This run uses the IHP SG13G2 PDK with a modified .lib file. The gates' delay, capacitance and power values were changed, so the results differ from those of the original IHP SG13G2. The other PDK files (.lef, .gds, wire RC) are unchanged.

===== src/rtl/mem_bus_arbiter_pkg.sv =====
// Shared definitions for the MIO bus arbiter: state encodings and default widths.
package mem_bus_arbiter_pkg;

    localparam int unsigned DEF_ADDR_W       = 32;
    localparam int unsigned DEF_DATA_W       = 32;
    localparam int unsigned DEF_STARVE_LIMIT = 4;
    localparam int unsigned DEF_TIMEOUT      = 255;

    typedef enum logic [1:0] {
        ST_IDLE  = 2'd0,
        ST_IBUSY = 2'd1,
        ST_DBUSY = 2'd2
    } state_t;

    // Bits needed to hold values 0..max_val.
    function automatic int unsigned cnt_width(input int unsigned max_val);
        return (max_val < 2) ? 1 : $clog2(max_val + 1);
    endfunction

endpackage


===== src/rtl/mem_bus_arbiter_watchdog.sv =====
// Bus transaction watchdog: counts busy cycles and flags expiry at TIMEOUT-1.
module bus_watchdog
    import mem_bus_arbiter_pkg::*;
#(
    parameter int unsigned TIMEOUT = DEF_TIMEOUT
)(
    input  logic clk,
    input  logic rst,
    input  logic run,
    input  logic clr,
    output logic expired
);

    localparam int unsigned CW = cnt_width(TIMEOUT);

    logic [CW-1:0] cnt;

    always_ff @(posedge clk) begin
        if (!rst || clr) begin
            cnt <= '0;
        end else if (run) begin
            cnt <= cnt + CW'(1);
        end
    end

    assign expired = run && (cnt == CW'(TIMEOUT - 1));

endmodule


===== src/rtl/mem_bus_arbiter.sv =====
// Arbitrates the single MIO bus between the fetch port and the MEM-stage data port,
// one transaction at a time, data first with a bounded-starvation guard for fetches.
module mem_bus_arbiter
    import mem_bus_arbiter_pkg::*;
#(
    parameter int unsigned ADDR_W       = DEF_ADDR_W,
    parameter int unsigned DATA_W       = DEF_DATA_W,
    parameter int unsigned STARVE_LIMIT = DEF_STARVE_LIMIT,
    parameter int unsigned TIMEOUT      = DEF_TIMEOUT
)(
    input  logic              clk,
    input  logic              rst,
    input  logic              if_req,
    input  logic [ADDR_W-1:0] if_addr,
    output logic [DATA_W-1:0] if_rdata,
    output logic              if_ack,
    input  logic              d_req,
    input  logic              d_we,
    input  logic [ADDR_W-1:0] d_addr,
    input  logic [DATA_W-1:0] d_wdata,
    output logic [DATA_W-1:0] d_rdata,
    output logic              d_ack,
    output logic              stall_if,
    output logic              stall_mem,
    output logic              bus_req,
    output logic              bus_we,
    output logic [ADDR_W-1:0] bus_addr,
    output logic [DATA_W-1:0] bus_wdata,
    input  logic [DATA_W-1:0] bus_rdata,
    input  logic              bus_ready,
    output logic              bus_err
);

    localparam int unsigned SW = cnt_width(STARVE_LIMIT);

    state_t        state;
    state_t        state_next;
    logic [SW-1:0] starve_cnt;
    logic          we_q;
    logic          busy;
    logic          idle;
    logic          grant_d;
    logic          grant_i;
    logic          done_ok;
    logic          done_abort;
    logic          wd_expired;

    assign busy = (state != ST_IDLE);
    assign idle = ~busy;

    bus_watchdog #(
        .TIMEOUT(TIMEOUT)
    ) u_watchdog (
        .clk    (clk),
        .rst    (rst),
        .run    (busy),
        .clr    (idle),
        .expired(wd_expired)
    );

    always_ff @(posedge clk) begin
        if (!rst) begin
            state <= ST_IDLE;
        end else begin
            state <= state_next;
        end
    end

    // Ready is tested before expiry so a ready arriving on the last allowed cycle completes normally.
    always_comb begin
        state_next = state;
        grant_d    = 1'b0;
        grant_i    = 1'b0;
        done_ok    = 1'b0;
        done_abort = 1'b0;
        case (state)
            ST_IDLE: begin
                if (d_req && (!if_req || (starve_cnt < SW'(STARVE_LIMIT)))) begin
                    grant_d    = 1'b1;
                    state_next = ST_DBUSY;
                end else if (if_req) begin
                    grant_i    = 1'b1;
                    state_next = ST_IBUSY;
                end
            end
            ST_IBUSY, ST_DBUSY: begin
                if (bus_ready) begin
                    done_ok    = 1'b1;
                    state_next = ST_IDLE;
                end else if (wd_expired) begin
                    done_abort = 1'b1;
                    state_next = ST_IDLE;
                end
            end
            default: state_next = ST_IDLE;
        endcase
    end

    always_ff @(posedge clk) begin
        if (!rst) begin
            bus_addr   <= '0;
            bus_wdata  <= '0;
            we_q       <= 1'b0;
            starve_cnt <= '0;
            if_ack     <= 1'b0;
            d_ack      <= 1'b0;
            if_rdata   <= '0;
            d_rdata    <= '0;
            bus_err    <= 1'b0;
        end else begin
            if_ack <= 1'b0;
            d_ack  <= 1'b0;

            if (grant_d) begin
                bus_addr  <= d_addr;
                bus_wdata <= d_wdata;
                we_q      <= d_we;
            end else if (grant_i) begin
                bus_addr  <= if_addr;
                bus_wdata <= '0;
                we_q      <= 1'b0;
            end

            // A data grant over a waiting fetch only happens below the limit, so this never overflows.
            if (grant_d) begin
                starve_cnt <= if_req ? starve_cnt + SW'(1) : '0;
            end else if (grant_i) begin
                starve_cnt <= '0;
            end

            if (done_ok || done_abort) begin
                if (state == ST_IBUSY) begin
                    if_ack   <= 1'b1;
                    if_rdata <= done_ok ? bus_rdata : '0;
                end else begin
                    d_ack   <= 1'b1;
                    d_rdata <= done_ok ? bus_rdata : '0;
                end
            end

            if (done_abort) begin
                bus_err <= 1'b1;
            end
        end
    end

    assign bus_req   = busy;
    assign bus_we    = (state == ST_DBUSY) && we_q;
    assign stall_if  = if_req & ~if_ack;
    assign stall_mem = d_req & ~d_ack;

endmodule


===== config.mk =====
export PLATFORM = ihp-sg13g2
export DESIGN_NAME = mem_bus_arbiter
export DESIGN_NICKNAME = d
export VERILOG_FILES = /design/src/rtl/mem_bus_arbiter_pkg.sv /design/src/rtl/mem_bus_arbiter_watchdog.sv /design/src/rtl/mem_bus_arbiter.sv
export SDC_FILE = /design/constraint.sdc
export NUM_CORES = 1
export LEC_CHECK = 0
export BUFFER_PORTS_ARGS = -buffer_cell sg13g2_buf_1
export CAP_MARGIN = 20
export CELL_PAD_IN_SITES_DETAIL_PLACEMENT = 0
export CELL_PAD_IN_SITES_GLOBAL_PLACEMENT = 2
export CORE_UTILIZATION = 34
export DETAILED_ROUTE_END_ITERATION = 8
export GPL_TIMING_DRIVEN = 1
export LIB_FILES = /design/modified/sg13g2_stdcell_typ_1p20V_25C.lib
export PLACE_DENSITY_LB_ADDON = 0.1
export SLEW_MARGIN = 20
export SYNTH_ARGS = -nofsm -noshare
export SYNTH_HDL_FRONTEND = slang
export SYNTH_SLANG_ARGS = --single-unit
export TNS_END_PERCENT = 100

===== constraint.sdc =====
create_clock -name clk -period 1.3 [get_ports clk]
set_input_delay 0.26 -clock clk [delete_from_list [all_inputs] [get_ports clk]]
set_output_delay 0.26 -clock clk [all_outputs]
set_load 0.01 [all_outputs]

===== ihp-sg13g2_excerpts/config.mk =====
# Excerpt of ihp-sg13g2/config.mk
# A value set with ?= is a default, which the design's own settings replace.
export DONT_USE_CELLS += \
sg13g2_lgcp_1 \
sg13g2_sighold \
sg13g2_slgcp_1 \
sg13g2_dfrbp_2
export MIN_ROUTING_LAYER    ?= Metal2
export MAX_ROUTING_LAYER    ?= Metal5

===== ihp-sg13g2_excerpts/tech.lef =====
# Excerpt of ihp-sg13g2/lef/sg13g2_tech.lef
LAYER Metal1
  TYPE ROUTING ;
  DIRECTION HORIZONTAL ;
  PITCH 0.42 ;
  WIDTH 0.16 ;
END Metal1
LAYER Metal2
  TYPE ROUTING ;
  DIRECTION VERTICAL ;
  PITCH 0.48 ;
  WIDTH 0.20 ;
END Metal2
LAYER Metal3
  TYPE ROUTING ;
  DIRECTION HORIZONTAL ;
  PITCH 0.42 ;
  WIDTH 0.20 ;
END Metal3
LAYER Metal4
  TYPE ROUTING ;
  DIRECTION VERTICAL ;
  PITCH 0.48 ;
  WIDTH 0.20 ;
END Metal4
LAYER Metal5
  TYPE ROUTING ;
  DIRECTION HORIZONTAL ;
  PITCH 0.42 ;
  WIDTH 0.20 ;
END Metal5
# Excerpt of ihp-sg13g2/lef/sg13g2_stdcell.lef
SITE CoreSite
  CLASS CORE ;
  SIZE 0.48 BY 3.78 ;
END CoreSite

===== ihp-sg13g2_excerpts/setRC.tcl =====
# Excerpt of ihp-sg13g2/setRC.tcl
# kohm/um and pF/um, for estimates until the routed wires are extracted.
set_layer_rc -layer Metal2 -resistance 2.53519E-03 -capacitance 1.69121E-04
set_layer_rc -layer Metal3 -resistance 1.54329E-03 -capacitance 1.82832E-04
set_layer_rc -layer Metal4 -resistance 6.31424E-04 -capacitance 1.66454E-04
set_layer_rc -layer Metal5 -resistance 6.84051E-04 -capacitance 8.57431E-05
set_wire_rc -signal -resistance 2.07259E-03 -capacitance 1.73072E-04
set_wire_rc -clock -resistance 2.48603E-03 -capacitance 1.44812E-04

===== ihp-sg13g2_excerpts/modified/cells.lib =====
/* Modified .lib (not the original IHP SG13G2 values) */
/* Excerpt of the modified library that the flow read. Cells: for some kinds of gate, the type with
   the most instances after synthesis (run 1). It also covers part of the worst setup path after
   synthesis (run 1). Some of that path's arcs have their delay table, with only the index points
   near the path's slews and loads. Of an arc's conditions, only those that set its delay on the
   path are kept. Further tables are examples, with their first few index points only. Everything
   else is left out. */
/* /design/modified/sg13g2_stdcell_typ_1p20V_25C.lib (modified) */
library (sg13g2_stdcell_typ_1p20V_25C) {
  delay_model : table_lookup;
  capacitive_load_unit (1,pf);
  leakage_power_unit : "1pW";
  time_unit : "1ns";
  voltage_unit : "1V";
  input_threshold_pct_fall : 50;
  input_threshold_pct_rise : 50;
  nom_voltage : 1.2;
  output_threshold_pct_fall : 50;
  output_threshold_pct_rise : 50;
  slew_lower_threshold_pct_fall : 20;
  slew_lower_threshold_pct_rise : 20;
  slew_upper_threshold_pct_fall : 80;
  slew_upper_threshold_pct_rise : 80;
  power_lut_template (POWER_7x7ds1) {
    variable_1 : input_transition_time;
    variable_2 : total_output_net_capacitance;
  }
  lu_table_template (TIMING_DELAY_7x7ds1) {
    variable_1 : input_net_transition;
    variable_2 : total_output_net_capacitance;
  }
  power_lut_template (passive_POWER_7x1ds1) {
    variable_1 : input_transition_time;
  }
  cell (sg13g2_a21o_1) {
    area : 12.7008;
    cell_leakage_power : 139.3;
    pin (X) {
      direction : "output";
      function : "((A1*A2)+B1)";
      timing () {
        related_pin : "A2";
        timing_sense : positive_unate;
        timing_type : combinational;
        when : "!B1";
        cell_fall (TIMING_DELAY_7x7ds1) {
          index_1 ("0.0186, 0.0966, 0.174");
          index_2 ("0.001, 0.0234");
          values ( \
            "0.107592, 0.176585", \
            "0.14103, 0.210728", \
            "0.164302, 0.235472" \
          );
        }
      }
      internal_power () {
        related_pin : "B1";
        rise_power (POWER_7x7ds1) {
          index_1 ("0.0186, 0.0966, 0.174");
          index_2 ("0.001, 0.0234, 0.039");
          values ( \
            "0.00700097, 0.00746711, 0.00746872", \
            "0.00660215, 0.00699776, 0.00714797", \
            "0.00661008, 0.00687355, 0.00689094" \
          );
        }
      }
    }
    pin (A1) {
      direction : "input";
      capacitance : 0.00342415;
      rise_capacitance : 0.00341457;
      fall_capacitance : 0.00343374;
    }
    pin (A2) {
      direction : "input";
      capacitance : 0.00353725;
      rise_capacitance : 0.00359275;
      fall_capacitance : 0.00348173;
    }
    pin (B1) {
      direction : "input";
      capacitance : 0.00331585;
      rise_capacitance : 0.00339691;
      fall_capacitance : 0.00323481;
    }
  }
  cell (sg13g2_a21oi_2) {
    area : 14.5152;
    pin (Y) {
      direction : "output";
      function : "!((A1*A2)+B1)";
      timing () {
        related_pin : "A2";
        timing_sense : negative_unate;
        timing_type : combinational;
        cell_fall (TIMING_DELAY_7x7ds1) {
          index_1 ("0.0966, 0.174");
          index_2 ("0.001, 0.0468");
          values ( \
            "0.0735095, 0.187584", \
            "0.0927012, 0.222111" \
          );
        }
      }
    }
    pin (A1) {
      direction : "input";
      capacitance : 0.00732443;
      rise_capacitance : 0.00725522;
      fall_capacitance : 0.00739363;
    }
    pin (A2) {
      direction : "input";
      capacitance : 0.00766115;
      rise_capacitance : 0.00777591;
      fall_capacitance : 0.00754639;
    }
    pin (B1) {
      direction : "input";
      capacitance : 0.00710654;
      rise_capacitance : 0.00728488;
      fall_capacitance : 0.00692819;
    }
  }
  cell (sg13g2_and2_1) {
    area : 9.072;
    cell_leakage_power : 154.123;
    pin (X) {
      direction : "output";
      function : "(A*B)";
      timing () {
        related_pin : "A";
        timing_sense : positive_unate;
        timing_type : combinational;
        cell_rise (TIMING_DELAY_7x7ds1) {
          index_1 ("0.0186, 0.0966");
          index_2 ("0.001, 0.0234");
          values ( \
            "0.0709383, 0.144538", \
            "0.105381, 0.180022" \
          );
        }
      }
    }
    pin (A) {
      direction : "input";
      capacitance : 0.00322905;
      rise_capacitance : 0.00323135;
      fall_capacitance : 0.00322674;
    }
    pin (B) {
      direction : "input";
      capacitance : 0.00322087;
      rise_capacitance : 0.00328866;
      fall_capacitance : 0.00315308;
    }
  }
  cell (sg13g2_buf_1) {
    area : 7.2576;
    cell_leakage_power : 137.896;
    pin (X) {
      direction : "output";
      function : "A";
    }
    pin (A) {
      direction : "input";
      capacitance : 0.0026708;
      rise_capacitance : 0.00270542;
      fall_capacitance : 0.00263618;
    }
  }
  cell (sg13g2_buf_8) {
    area : 23.5872;
    pin (X) {
      direction : "output";
      function : "A";
      timing () {
        related_pin : "A";
        timing_sense : positive_unate;
        timing_type : combinational;
        cell_fall (TIMING_DELAY_7x7ds1) {
          index_1 ("0.0186, 0.0966");
          index_2 ("0.001, 0.1872");
          values ( \
            "0.0416069, 0.0848654", \
            "0.0661307, 0.110188" \
          );
        }
      }
    }
    pin (A) {
      direction : "input";
      capacitance : 0.0101076;
      rise_capacitance : 0.0102764;
      fall_capacitance : 0.00993881;
    }
  }
  cell (sg13g2_dfrbpq_1) {
    area : 48.9888;
    cell_leakage_power : 387.992;
    pin (Q) {
      direction : "output";
      function : "IQ";
      timing () {
        related_pin : "CLK";
        timing_sense : non_unate;
        timing_type : rising_edge;
        cell_rise (TIMING_DELAY_7x7ds1) {
          index_1 ("0.0186, 0.0966, 0.174");
          index_2 ("0.001, 0.0234");
          values ( \
            "0.157875, 0.223772", \
            "0.195822, 0.262299", \
            "0.221748, 0.288102" \
          );
        }
      }
    }
    pin (CLK) {
      direction : "input";
      capacitance : 0.0034621;
      rise_capacitance : 0.00371169;
      fall_capacitance : 0.00317091;
      internal_power () {
        rise_power (passive_POWER_7x1ds1) {
          index_1 ("0.0186, 0.0966, 0.174");
          values ( \
            "0.0082851, 0.00799537, 0.00801517" \
          );
        }
      }
    }
    pin (D) {
      direction : "input";
      capacitance : 0.00177452;
      rise_capacitance : 0.00176191;
      fall_capacitance : 0.00178715;
    }
    pin (RESET_B) {
      direction : "input";
      capacitance : 0.00635832;
      rise_capacitance : 0.00637074;
      fall_capacitance : 0.00634798;
    }
    ff (IQ,IQN) {
      clear : "RESET_B'";
      clocked_on : "CLK";
      next_state : "D";
    }
  }
  cell (sg13g2_inv_1) {
    area : 5.4432;
    cell_leakage_power : 57.3329;
    pin (Y) {
      direction : "output";
      function : "!(A)";
      timing () {
        related_pin : "A";
        timing_sense : negative_unate;
        timing_type : combinational;
        cell_rise (TIMING_DELAY_7x7ds1) {
          index_1 ("0.0186, 0.0966");
          index_2 ("0.001, 0.0234");
          values ( \
            "0.0230325, 0.0950845", \
            "0.0446134, 0.142664" \
          );
        }
      }
    }
    pin (A) {
      direction : "input";
      capacitance : 0.00301082;
      rise_capacitance : 0.00306516;
      fall_capacitance : 0.0029565;
    }
  }
  cell (sg13g2_mux2_1) {
    area : 18.144;
    cell_leakage_power : 347.338;
    pin (X) {
      direction : "output";
      function : "(!S*A0)+(S*A1)";
      timing () {
        related_pin : "A0";
        timing_sense : positive_unate;
        timing_type : combinational;
        cell_rise (TIMING_DELAY_7x7ds1) {
          index_1 ("0.0186, 0.0966, 0.174");
          index_2 ("0.001, 0.0234, 0.039");
          values ( \
            "0.0707639, 0.134018, 0.173778", \
            "0.102573, 0.166126, 0.205972", \
            "0.12422, 0.188572, 0.228546" \
          );
        }
      }
    }
    pin (A0) {
      direction : "input";
      capacitance : 0.0025303;
      rise_capacitance : 0.00256894;
      fall_capacitance : 0.00249165;
    }
    pin (A1) {
      direction : "input";
      capacitance : 0.002625;
      rise_capacitance : 0.00266348;
      fall_capacitance : 0.00258651;
    }
    pin (S) {
      direction : "input";
      capacitance : 0.00459578;
      rise_capacitance : 0.0046379;
      fall_capacitance : 0.00455367;
    }
  }
  cell (sg13g2_nand2_1) {
    area : 7.2576;
    cell_leakage_power : 90.9951;
    pin (Y) {
      direction : "output";
      function : "!(A*B)";
    }
    pin (A) {
      direction : "input";
      capacitance : 0.00346312;
      rise_capacitance : 0.00351317;
      fall_capacitance : 0.00341306;
    }
    pin (B) {
      direction : "input";
      capacitance : 0.00357374;
      rise_capacitance : 0.00371524;
      fall_capacitance : 0.00343224;
    }
  }
  cell (sg13g2_nand4_1) {
    area : 10.8864;
    pin (Y) {
      direction : "output";
      function : "!(A*B*C*D)";
      timing () {
        related_pin : "C";
        timing_sense : negative_unate;
        timing_type : combinational;
        cell_fall (TIMING_DELAY_7x7ds1) {
          index_1 ("0.0186, 0.0966");
          index_2 ("0.001, 0.0234");
          values ( \
            "0.076814, 0.249401", \
            "0.101695, 0.278489" \
          );
        }
      }
    }
    pin (A) {
      direction : "input";
      capacitance : 0.00344524;
      rise_capacitance : 0.00348296;
      fall_capacitance : 0.0034075;
    }
    pin (B) {
      direction : "input";
      capacitance : 0.00361241;
      rise_capacitance : 0.00372838;
      fall_capacitance : 0.00349643;
    }
    pin (C) {
      direction : "input";
      capacitance : 0.00363488;
      rise_capacitance : 0.0037661;
      fall_capacitance : 0.00350366;
    }
    pin (D) {
      direction : "input";
      capacitance : 0.00359921;
      rise_capacitance : 0.00374552;
      fall_capacitance : 0.0034529;
    }
  }
  cell (sg13g2_nor2b_1) {
    area : 9.072;
    cell_leakage_power : 123.745;
    pin (Y) {
      direction : "output";
      function : "!(A+!B_N)";
      internal_power () {
        related_pin : "B_N";
        rise_power (POWER_7x7ds1) {
          index_1 ("0.0186, 0.0966");
          index_2 ("0.001, 0.0234");
          values ( \
            "0.00410389, 0.00426121", \
            "0.00401018, 0.00421155" \
          );
        }
      }
    }
    pin (A) {
      direction : "input";
      capacitance : 0.00318659;
      rise_capacitance : 0.00326714;
      fall_capacitance : 0.00310604;
    }
    pin (B_N) {
      direction : "input";
      capacitance : 0.00246986;
      rise_capacitance : 0.00250278;
      fall_capacitance : 0.00243696;
    }
  }
  cell (sg13g2_nor3_2) {
    area : 16.3296;
    pin (Y) {
      direction : "output";
      function : "!(A+B+C)";
      timing () {
        related_pin : "A";
        timing_sense : negative_unate;
        timing_type : combinational;
        cell_rise (TIMING_DELAY_7x7ds1) {
          index_1 ("0.0966, 0.174");
          index_2 ("0.001, 0.0468, 0.078");
          values ( \
            "0.0607299, 0.193197, 0.281398", \
            "0.070256, 0.207109, 0.295335" \
          );
        }
      }
    }
    pin (A) {
      direction : "input";
      capacitance : 0.00627806;
      rise_capacitance : 0.00620636;
      fall_capacitance : 0.00634976;
    }
    pin (B) {
      direction : "input";
      capacitance : 0.00626946;
      rise_capacitance : 0.00626766;
      fall_capacitance : 0.00627125;
    }
    pin (C) {
      direction : "input";
      capacitance : 0.00607332;
      rise_capacitance : 0.00626003;
      fall_capacitance : 0.00588659;
    }
  }
  cell (sg13g2_o21ai_1) {
    area : 9.072;
    cell_leakage_power : 79.7832;
    pin (Y) {
      direction : "output";
      function : "!((A1+A2)*B1)";
      timing () {
        related_pin : "A1";
        timing_sense : negative_unate;
        timing_type : combinational;
        cell_rise (TIMING_DELAY_7x7ds1) {
          index_1 ("0.0186, 0.0966, 0.174");
          index_2 ("0.001, 0.0234");
          values ( \
            "0.0441154, 0.147594", \
            "0.0629299, 0.168981", \
            "0.0751634, 0.187285" \
          );
        }
      }
    }
    pin (A1) {
      direction : "input";
      capacitance : 0.00431558;
      rise_capacitance : 0.00443415;
      fall_capacitance : 0.00419702;
    }
    pin (A2) {
      direction : "input";
      capacitance : 0.00427597;
      rise_capacitance : 0.00451525;
      fall_capacitance : 0.00403668;
    }
    pin (B1) {
      direction : "input";
      capacitance : 0.00410833;
      rise_capacitance : 0.00422351;
      fall_capacitance : 0.00399314;
    }
  }
  cell (sg13g2_or2_1) {
    area : 9.072;
    cell_leakage_power : 142.47;
    pin (X) {
      direction : "output";
      function : "(A+B)";
      timing () {
        related_pin : "A";
        timing_sense : positive_unate;
        timing_type : combinational;
        cell_rise (TIMING_DELAY_7x7ds1) {
          index_1 ("0.0186, 0.0966, 0.174");
          index_2 ("0.001, 0.0234");
          values ( \
            "0.0400204, 0.0868621", \
            "0.0664066, 0.11362", \
            "0.0834229, 0.131253" \
          );
        }
      }
    }
    pin (A) {
      direction : "input";
      capacitance : 0.00271563;
      rise_capacitance : 0.00270523;
      fall_capacitance : 0.00272601;
    }
    pin (B) {
      direction : "input";
      capacitance : 0.00252683;
      rise_capacitance : 0.00258386;
      fall_capacitance : 0.0024698;
    }
  }
  cell (sg13g2_tiehi) {
    area : 7.2576;
    cell_leakage_power : 54.5821;
    pin (L_HI) {
      direction : "output";
      function : "1";
    }
  }
  cell (sg13g2_xor2_1) {
    area : 14.5152;
    cell_leakage_power : 121.979;
    pin (X) {
      direction : "output";
      function : "(A^B)";
      timing () {
        related_pin : "A";
        timing_sense : non_unate;
        timing_type : combinational;
        cell_rise (TIMING_DELAY_7x7ds1) {
          index_1 ("0.0186, 0.0966, 0.174");
          index_2 ("0.001, 0.0234");
          values ( \
            "0.060488, 0.196387", \
            "0.0899598, 0.23048", \
            "0.107996, 0.259179" \
          );
        }
      }
    }
    pin (A) {
      direction : "input";
      capacitance : 0.00649216;
      rise_capacitance : 0.00656942;
      fall_capacitance : 0.00641487;
    }
    pin (B) {
      direction : "input";
      capacitance : 0.00580324;
      rise_capacitance : 0.00589495;
      fall_capacitance : 0.00571153;
    }
  }
}

Results with the modified .lib:
==> Cells and area after synthesis (run 1), for the excerpt's cell types <==
{ "synth_cell_usage": {"columns": ["lib_cell", "n", "area_um2"], "rows": [
  ["dfrbpq_1", 145, 7103.4],
  ["a21o_1", 96, 1219.3],
  ["nor2b_1", 73, 662.3],
  ["o21ai_1", 67, 607.8],
  ["and2_1", 66, 598.8],
  ["mux2_1", 32, 580.6],
  ["buf_1", 31, 225.0],
  ["nand2_1", 7, 50.8],
  ["xor2_1", 5, 72.6],
  ["inv_1", 3, 16.3],
  ["buf_8", 2, 47.2],
  ["nand4_1", 2, 21.8],
  ["nor3_2", 1, 16.3],
  ["a21oi_2", 1, 14.5],
  ["or2_1", 1, 9.1],
  ["tiehi", 1, 7.3],
  ["other types (18)", 167, 1926.2],
  ["all cells", 700, 13179.1]
]} }

==> Cell delays on the worst setup path before layout (run 1) <==
No wires, ideal clock.
{ "synth_path_start": {"kind": "register to register", "launch_clk_at_ns": 0.0000} }
{ "synth_arcs": {"columns": ["lib_cell", "arc", "edge_in_out", "in_slew_ns", "load_pF", "cell_delay_ns"], "rows": [
  ["dfrbpq_1", "CLK -> Q", "rise -> rise", 0.0000, 0.0178, 0.1982],
  ["nand4_1", "C -> Y", "rise -> fall", 0.0825, 0.0064, 0.1392],
  ["nor3_2", "A -> Y", "fall -> rise", 0.1102, 0.0189, 0.1144],
  ["a21oi_2", "A2 -> Y", "rise -> fall", 0.0997, 0.0099, 0.0967],
  ["buf_8", "A -> X", "fall -> fall", 0.0600, 0.1326, 0.0855],
  ["buf_16", "A -> X", "fall -> fall", 0.0429, 0.0348, 0.0533],
  ["a21o_1", "A2 -> X", "fall -> fall", 0.0154, 0.0018, 0.1086]
]} }
{ "synth_capture": {"t_arrival_ns": 0.7958, "required_time_ns": 1.1790, "slack_ns": 0.3832} }

Results with the modified .lib:
==> results.tsv, run 1 <==
metric	value	unit
status	finished with violations	
failing checks	max-fanout violations	
initial antenna violation count	0	
GRT Metal4 Usage	0	%
largest fanout on the critical path	6	
Crit. End Element	primary output	
Routed Antenna Nets	0	
vias per cell	5.13	
Peak supply drop	11.1	mV
Final Wtd Congestion	0.586	
hold buffers post-CTS	0	
ratio of cells with drive above 1 in the final layout	8.00	%
Layout Area Growth over Synthesis	35.2	%
ys flop type	dfrbpq_1	
P per Cell Area	610	nW/um^2
vias in the first global route	6863	
dpl ws	0.182	ns
Crit Reg-Reg Startpoint	state[0]	
R2R Setup Slk	0.21	ns
core area	37800	sq um
CP required	1.04	ns
Startpoint Class	flop	
CTS HTree Levels	5	
top cell type's share of synthesized area	53.9	%
largest family of logic cells by synthesized area	compound AO/OA/AOI/OAI gates	
WHS Endpoint	bus_wdata[5]	
Yosys cell types	34	
setup bufs post-CTS	0	
Final WS setup	0.167	ns
global route overflow	0	
GRT Util Overall	7.78	%
Worst Hold Depth	3	
initial DRC count	216	
antenna cells	0	
Final setup violation count	0	
die area	53800	sq um
Leak	1.28	uW
root buf cell	buf_8	
grt Metal2 use	17.0	%
Final Power	10900	uW
most frequent cells in the layout	344 x buf_1, 145 x dfrbpq_1, 145 x tiehi	
worst path arrival time	0.87	ns
routing usage on Metal3	14.3	%
first-pass GRT wire length	48000	um
design area	17800	sq um
Initial Util	34.8	%
Die W	232	um
global route hottest layer	Metal2	
Clock Skew	0.00594	ns
tap cell count	0	
DR WL/cell	26.2	um
simple logic cell fraction of the synthesized area	12.5	%
CTS Buffer Depth	3	
Worst Reg-to-Reg Cells	7	
Final HPWL DP	25800	um
final design utilization	47.1	%
CTS tree	built	
DRT Pass-1 Iters	4	
commonest non-fill, non-tap cell in the layout	buf_1	
num rows	51	
Post-Syn Instances	700	
Clock Latency Late Sink	0.25	ns
xor/xnor share of the synthesized area	0.881	%
Final Max Tran Viols	0	
pin count of the biggest net entering global routing	17	
max-fanout violation count	1	
Yosys top cell by area	dfrbpq_1	
Seq/Total Area, Yosys	53.9	%
worst min path class	primary input to flop	
Synth Register Bits	145	
DP Area	16200	sq um
relative slew slack	91.4	%
Vias	6213	
fin nets	1333	
clock sink count	145	
Hold Crit Start	d_wdata[5]	
Num CTS Buffers	49	
IO buf count	268	
Die Y	232	um
clock-pin slew on the worst setup and hold paths	0.02	ns
slew of the pin with the lowest slew margin	0.215	ns
RSZ-0062 raised after global routing	false	
Resized cells post-CTS	0	
Max Cap Viol	0	
mux cell area share after synthesis	4.41	%
Fin. Hold Viols	0	
largest cells by area after synthesis	dfrbpq_1 54%, a21o_1 9.3%, a22oi_1 5.5%, nor2b_1 5.0%, o21ai_1 4.6%	
syn_area_per_cell	18.8	sq um
r2r endpoint	if_rdata[17]	
FMAX	0.883	GHz
total wire length	31700	um
detailed-route DRC error count	0	
Crit Path Class	flop to primary output	
I/O pin count	269	
Syn Std Cell Area	13200	sq um
min cycle time layout	1.13	ns
TNS Setup	0	ns
Compound-Gate Fraction of Synth Area	21.8	%
Ys Warns	1	
fin crit share	87.1	%
[per-layer routing]
metal / vias to the layer above / wire length [um]
Metal5: - / 16
Metal1: 3453 / -
Metal4: 6 / 87
Metal3: 27 / 16400
Metal2: 2727 / 15200
[where the power goes]
part / internal [uW] / total [uW] / switching (uW)
Clock: 2740 / 4610 / 1860
Combinational: 485 / 1220 / 738
Sequential: 4880 / 5040 / 156
[cell families after synthesis]
| logic type | after synthesis |
|---|---|
| AO/OA/AOI/OAI | 265 |
| XOR/XNOR | 8 |
| buffers and inverters | 69 |
| flip-flops | 145 |
| multiplexers | 32 |
| other | 1 |
| AND/OR/NAND/NOR | 180 |
[worst max-delay path by stage]
stage	startpoint	endpoint	slack, ns	cells after the start
2_1_floorplan	u_watchdog.cnt[5]	if_rdata[10]	0.38	6
3_3_place_gp	bus_ready	if_rdata[24]	0.18	6
3_5_place_dp	bus_ready	if_rdata[25]	0.18	7
4_1_cts	state[1]	bus_we	0.13	3
5_1_grt	state[1]	bus_we	0.08	3
6_report	state[1]	bus_we	0.17	3
[cells in the mapped netlist (3+ instances only)]
| library cell | instances |
|---|---|
| buf_1 | 31 |
| nand2_1 | 7 |
| mux2_1 | 32 |
| a21oi_1 | 34 |
| xor2_1 | 5 |
| nor2b_1 | 73 |
| o21ai_1 | 67 |
| a22oi_1 | 67 |
| nand3_1 | 5 |
| buf_16 | 6 |
| buf_4 | 9 |
| buf_2 | 17 |
| inv_1 | 3 |
| dfrbpq_1 | 145 |
| a21o_1 | 96 |
| and2_1 | 66 |
| xnor2_1 | 3 |
| nor2_1 | 12 |
[layout make-up]
type | instances | area, sq um
flip-flops and latches | 145 | 7100
multi-input cells | 485 | 5220
inverters | 4 | 23.6
fillers | 2318 | 20000
tie cells | 145 | 1050
clock buffers | 64 | 1640
repair buffers | 369 | 2790
[critical path, stage by stage, from the launching register on]
cell and delay, ns:
dfrbpq_1 0.24, nor2b_1 0.18, and2_1 0.14, buf_1 0.07
[stage by stage]
| stage | hold WS (ns) | instances |
|---|---|---|
| floorplan | 0.286 | 844 |
| global placement | 0.297 | 1148 |
| detailed placement | 0.299 | 1148 |
| CTS | 0.132 | 1212 |
| global route | 0.138 | 1212 |
| finish | 0.164 | 1212 |
[state kept, by name, indices dropped and copies added (netlist names)]
| signal | flops |
|---|---|
| bus_addr | 32 |
| bus_err | 1 |
| bus_wdata | 32 |
| d_ack | 1 |
| d_rdata | 32 |
| if_ack | 1 |
| if_rdata | 32 |
| starve_cnt | 3 |
| state | 2 |
| u_watchdog.cnt | 8 |
| we_q | 1 |
(Power assumes the default switching activity.)
==> run 2, diff against run 1 <==
--- a/config.mk
+++ b/config.mk
@@ -12,8 +12,10 @@
 export CORE_UTILIZATION = 34
 export DETAILED_ROUTE_END_ITERATION = 8
 export GPL_TIMING_DRIVEN = 1
+export HOLD_SLACK_MARGIN = 0.06
 export LIB_FILES = /design/modified/sg13g2_stdcell_typ_1p20V_25C.lib
 export PLACE_DENSITY_LB_ADDON = 0.1
+export REMOVE_ABC_BUFFERS = 1
 export SLEW_MARGIN = 20
 export SYNTH_ARGS = -nofsm -noshare
 export SYNTH_HDL_FRONTEND = slang
Results with the modified .lib:
==> run 2 against run 1 <==
Net effect: the flow still finishes with violations (max-fanout violations); worst hold slack got worse by 0.0024 ns; setup slack gained 0.0057 ns; die area unchanged; global-route usage hardly changed; critical path depth up 1; first-iteration DRC count increased by 9.3%; cell area grew 0.41%; routed wire length is 0.49% higher; critical endpoint unchanged; largest power group unchanged; highest routed layer unchanged.
==> results.tsv, run 2 (same netlist as run 1, synthesis figures left out) <==
metric	value	unit	change
status	finished with violations		unchanged
sequential share of power	46.3	%	was 46.4%
final design utilization	47.3	%	was 47.1%
total wire length	31900	um	was 31,700 um
fin crit share	86.7	%	was 87.1%
max-fanout violation count	1		unchanged
detailed-route DRC error count	0		unchanged
worst hold margin	0.161	ns	was 0.164 ns
global route overflow	0		unchanged
min cycle time layout	1.13	ns	about the same
Max Cap Viol	0		unchanged
commonest non-fill, non-tap cell in the layout	buf_1		unchanged
Sw Ratio	25.4	%	about the same
Final Max Tran Viols	0		unchanged
Comb power frac	11.4	%	was 11.3%
Final Wtd Congestion	0.585		was 0.586
Sw Pwr	2760	uW	about the same
hold buffers post-CTS	0		unchanged
TNS Setup	0	ns	unchanged
core area	37800	sq um	unchanged
die area	53800	sq um	unchanged
FMAX	0.887	GHz	was 0.883 GHz
worst min path class	primary input to flop		unchanged
relative slew slack	90.6	%	was 91.4%
Routed Antenna Nets	0		unchanged
first-pass GRT wire length	48200	um	was 48,000 um
root buf cell	buf_8		unchanged
Clock Skew	0.0182	ns	was 0.00594 ns
num rows	51		unchanged
placed insts	1152		was 1,148
slew of the pin with the lowest slew margin	0.236	ns	was 0.215 ns
tap cell count	0		unchanged
IO buf count	268		unchanged
Peak supply drop	15.2	mV	was 11.1 mV
CTS tree	built		unchanged
Num CTS Buffers	49		unchanged
ratio of cells with drive above 1 in the final layout	8.06	%	was 8.00%
failing checks	max-fanout violations		unchanged
Initial Util	34.8	%	unchanged
Final setup violation count	0		unchanged
GRT Util Overall	7.82	%	was 7.78%
pin count of the biggest net entering global routing	17		unchanged
Resized cells post-CTS	0		unchanged
Layout Area Growth over Synthesis	35.8	%	was 35.2%
worst path arrival time	0.87	ns	about the same
Die W	232	um	unchanged
DRT Pass-1 Iters	4		unchanged
initial antenna violation count	0		unchanged
RSZ-0062 raised after global routing	false		unchanged
DR WL/cell	26.2	um	about the same
setup bufs post-CTS	0		unchanged
Crit Path Class	flop to primary output		unchanged
vias per cell	5.22		was 5.13
P per Cell Area	608	nW/um^2	was 610 nW/um^2
Startpoint Class	flop		unchanged
initial DRC count	236		was 216
Die Y	232	um	unchanged
Leak	1.28	uW	about the same
Fin. Hold Viols	0		unchanged
vias in the first global route	6985		was 6,863
Clock Latency Late Sink	0.25	ns	about the same
Vias	6350		was 6,213
Final HPWL DP	25800	um	about the same
Layout Cells excl Fill	1216		was 1,212
# fillers	2306		was 2,318
CP required	1.04	ns	about the same
DP Area	16300	sq um	was 16,200 sq um
CTS Buffer Depth	3		unchanged
antenna cells	0		unchanged
CTS HTree Levels	5		unchanged
I/O pin count	269		unchanged
design area	17900	sq um	was 17,800 sq um
clock share of power	42.3	%	was 42.4%
fin nets	1337		was 1,333
largest fanout on the critical path	6		unchanged
most frequent cells in the layout	347 x buf_1, 145 x dfrbpq_1, 145 x tiehi		was 344 x buf_1, 145 x dfrbpq_1, 145 x tiehi
clock-pin slew on the worst setup and hold paths	0.02	ns	about the same
P_int	8120	uW	was 8110 uW
Crit. End Element	primary output		unchanged
clock sink count	145		unchanged
-- run 2: cell type report --
class / count / area, sq um / share of cell area (%)
inverters: 4 / 23.6 / 0.132
repair buffers: 373 / 2860 / 16.0
flip-flops and latches: 145 / 7100 / 39.7
clock buffers: 64 / 1640 / 9.16
multi-input cells: 485 / 5220 / 29.2
tie cells: 145 / 1050 / 5.88
-- run 2: path summary, 6_finish.rpt --
path / from / end / slack [ns] / cells past startpoint
setup reg to reg: state[0] / d_rdata[31] / 0.18 / 6
setup / recovery: state[1] / bus_we / 0.17 / 4
hold reg to reg: bus_err / bus_err / 0.29 / 2
hold / removal: d_wdata[13] / bus_wdata[13] / 0.16 / 3
-- run 2: metal layers --
| metal | routed length [um] | up-vias | global-route usage [%] |
|---|---|---|---|
| Metal1 | - | 3461 | - |
| Metal2 | 15200 | 2825 | 17.3 |
| Metal5 | 6 | - | 0 |
| Metal3 | 16300 | 62 | 14.2 |
| Metal4 | 423 | 2 | 0.0486 |
-- run 2: stage by stage --
step	worst slack [ns]	total power, uW
after CTS	0.131	11000
after global placement	0.165	6330
final	0.173	10900
after global routing	0.0311	11400
after detailed placement	0.155	6320
after floorplan	-0.642	5720
-- run 2: worst max-delay path: stages, from the launching register on --
cell      delay, ns
dfrbpq_1       0.24
nor2b_1        0.10
buf_1          0.10
and2_1         0.12
buf_1          0.06
-- run 2: power by group through the flow --
stage / logic [uW] / registers (uW) / clock network, uW
finish: 1240 / 5040 / 4600
global route: 1390 / 5070 / 4940
CTS: 1260 / 5040 / 4700
detailed placement: 1250 / 5070 / 0
global placement: 1260 / 5070 / 0
floorplan: 626 / 5090 / 0
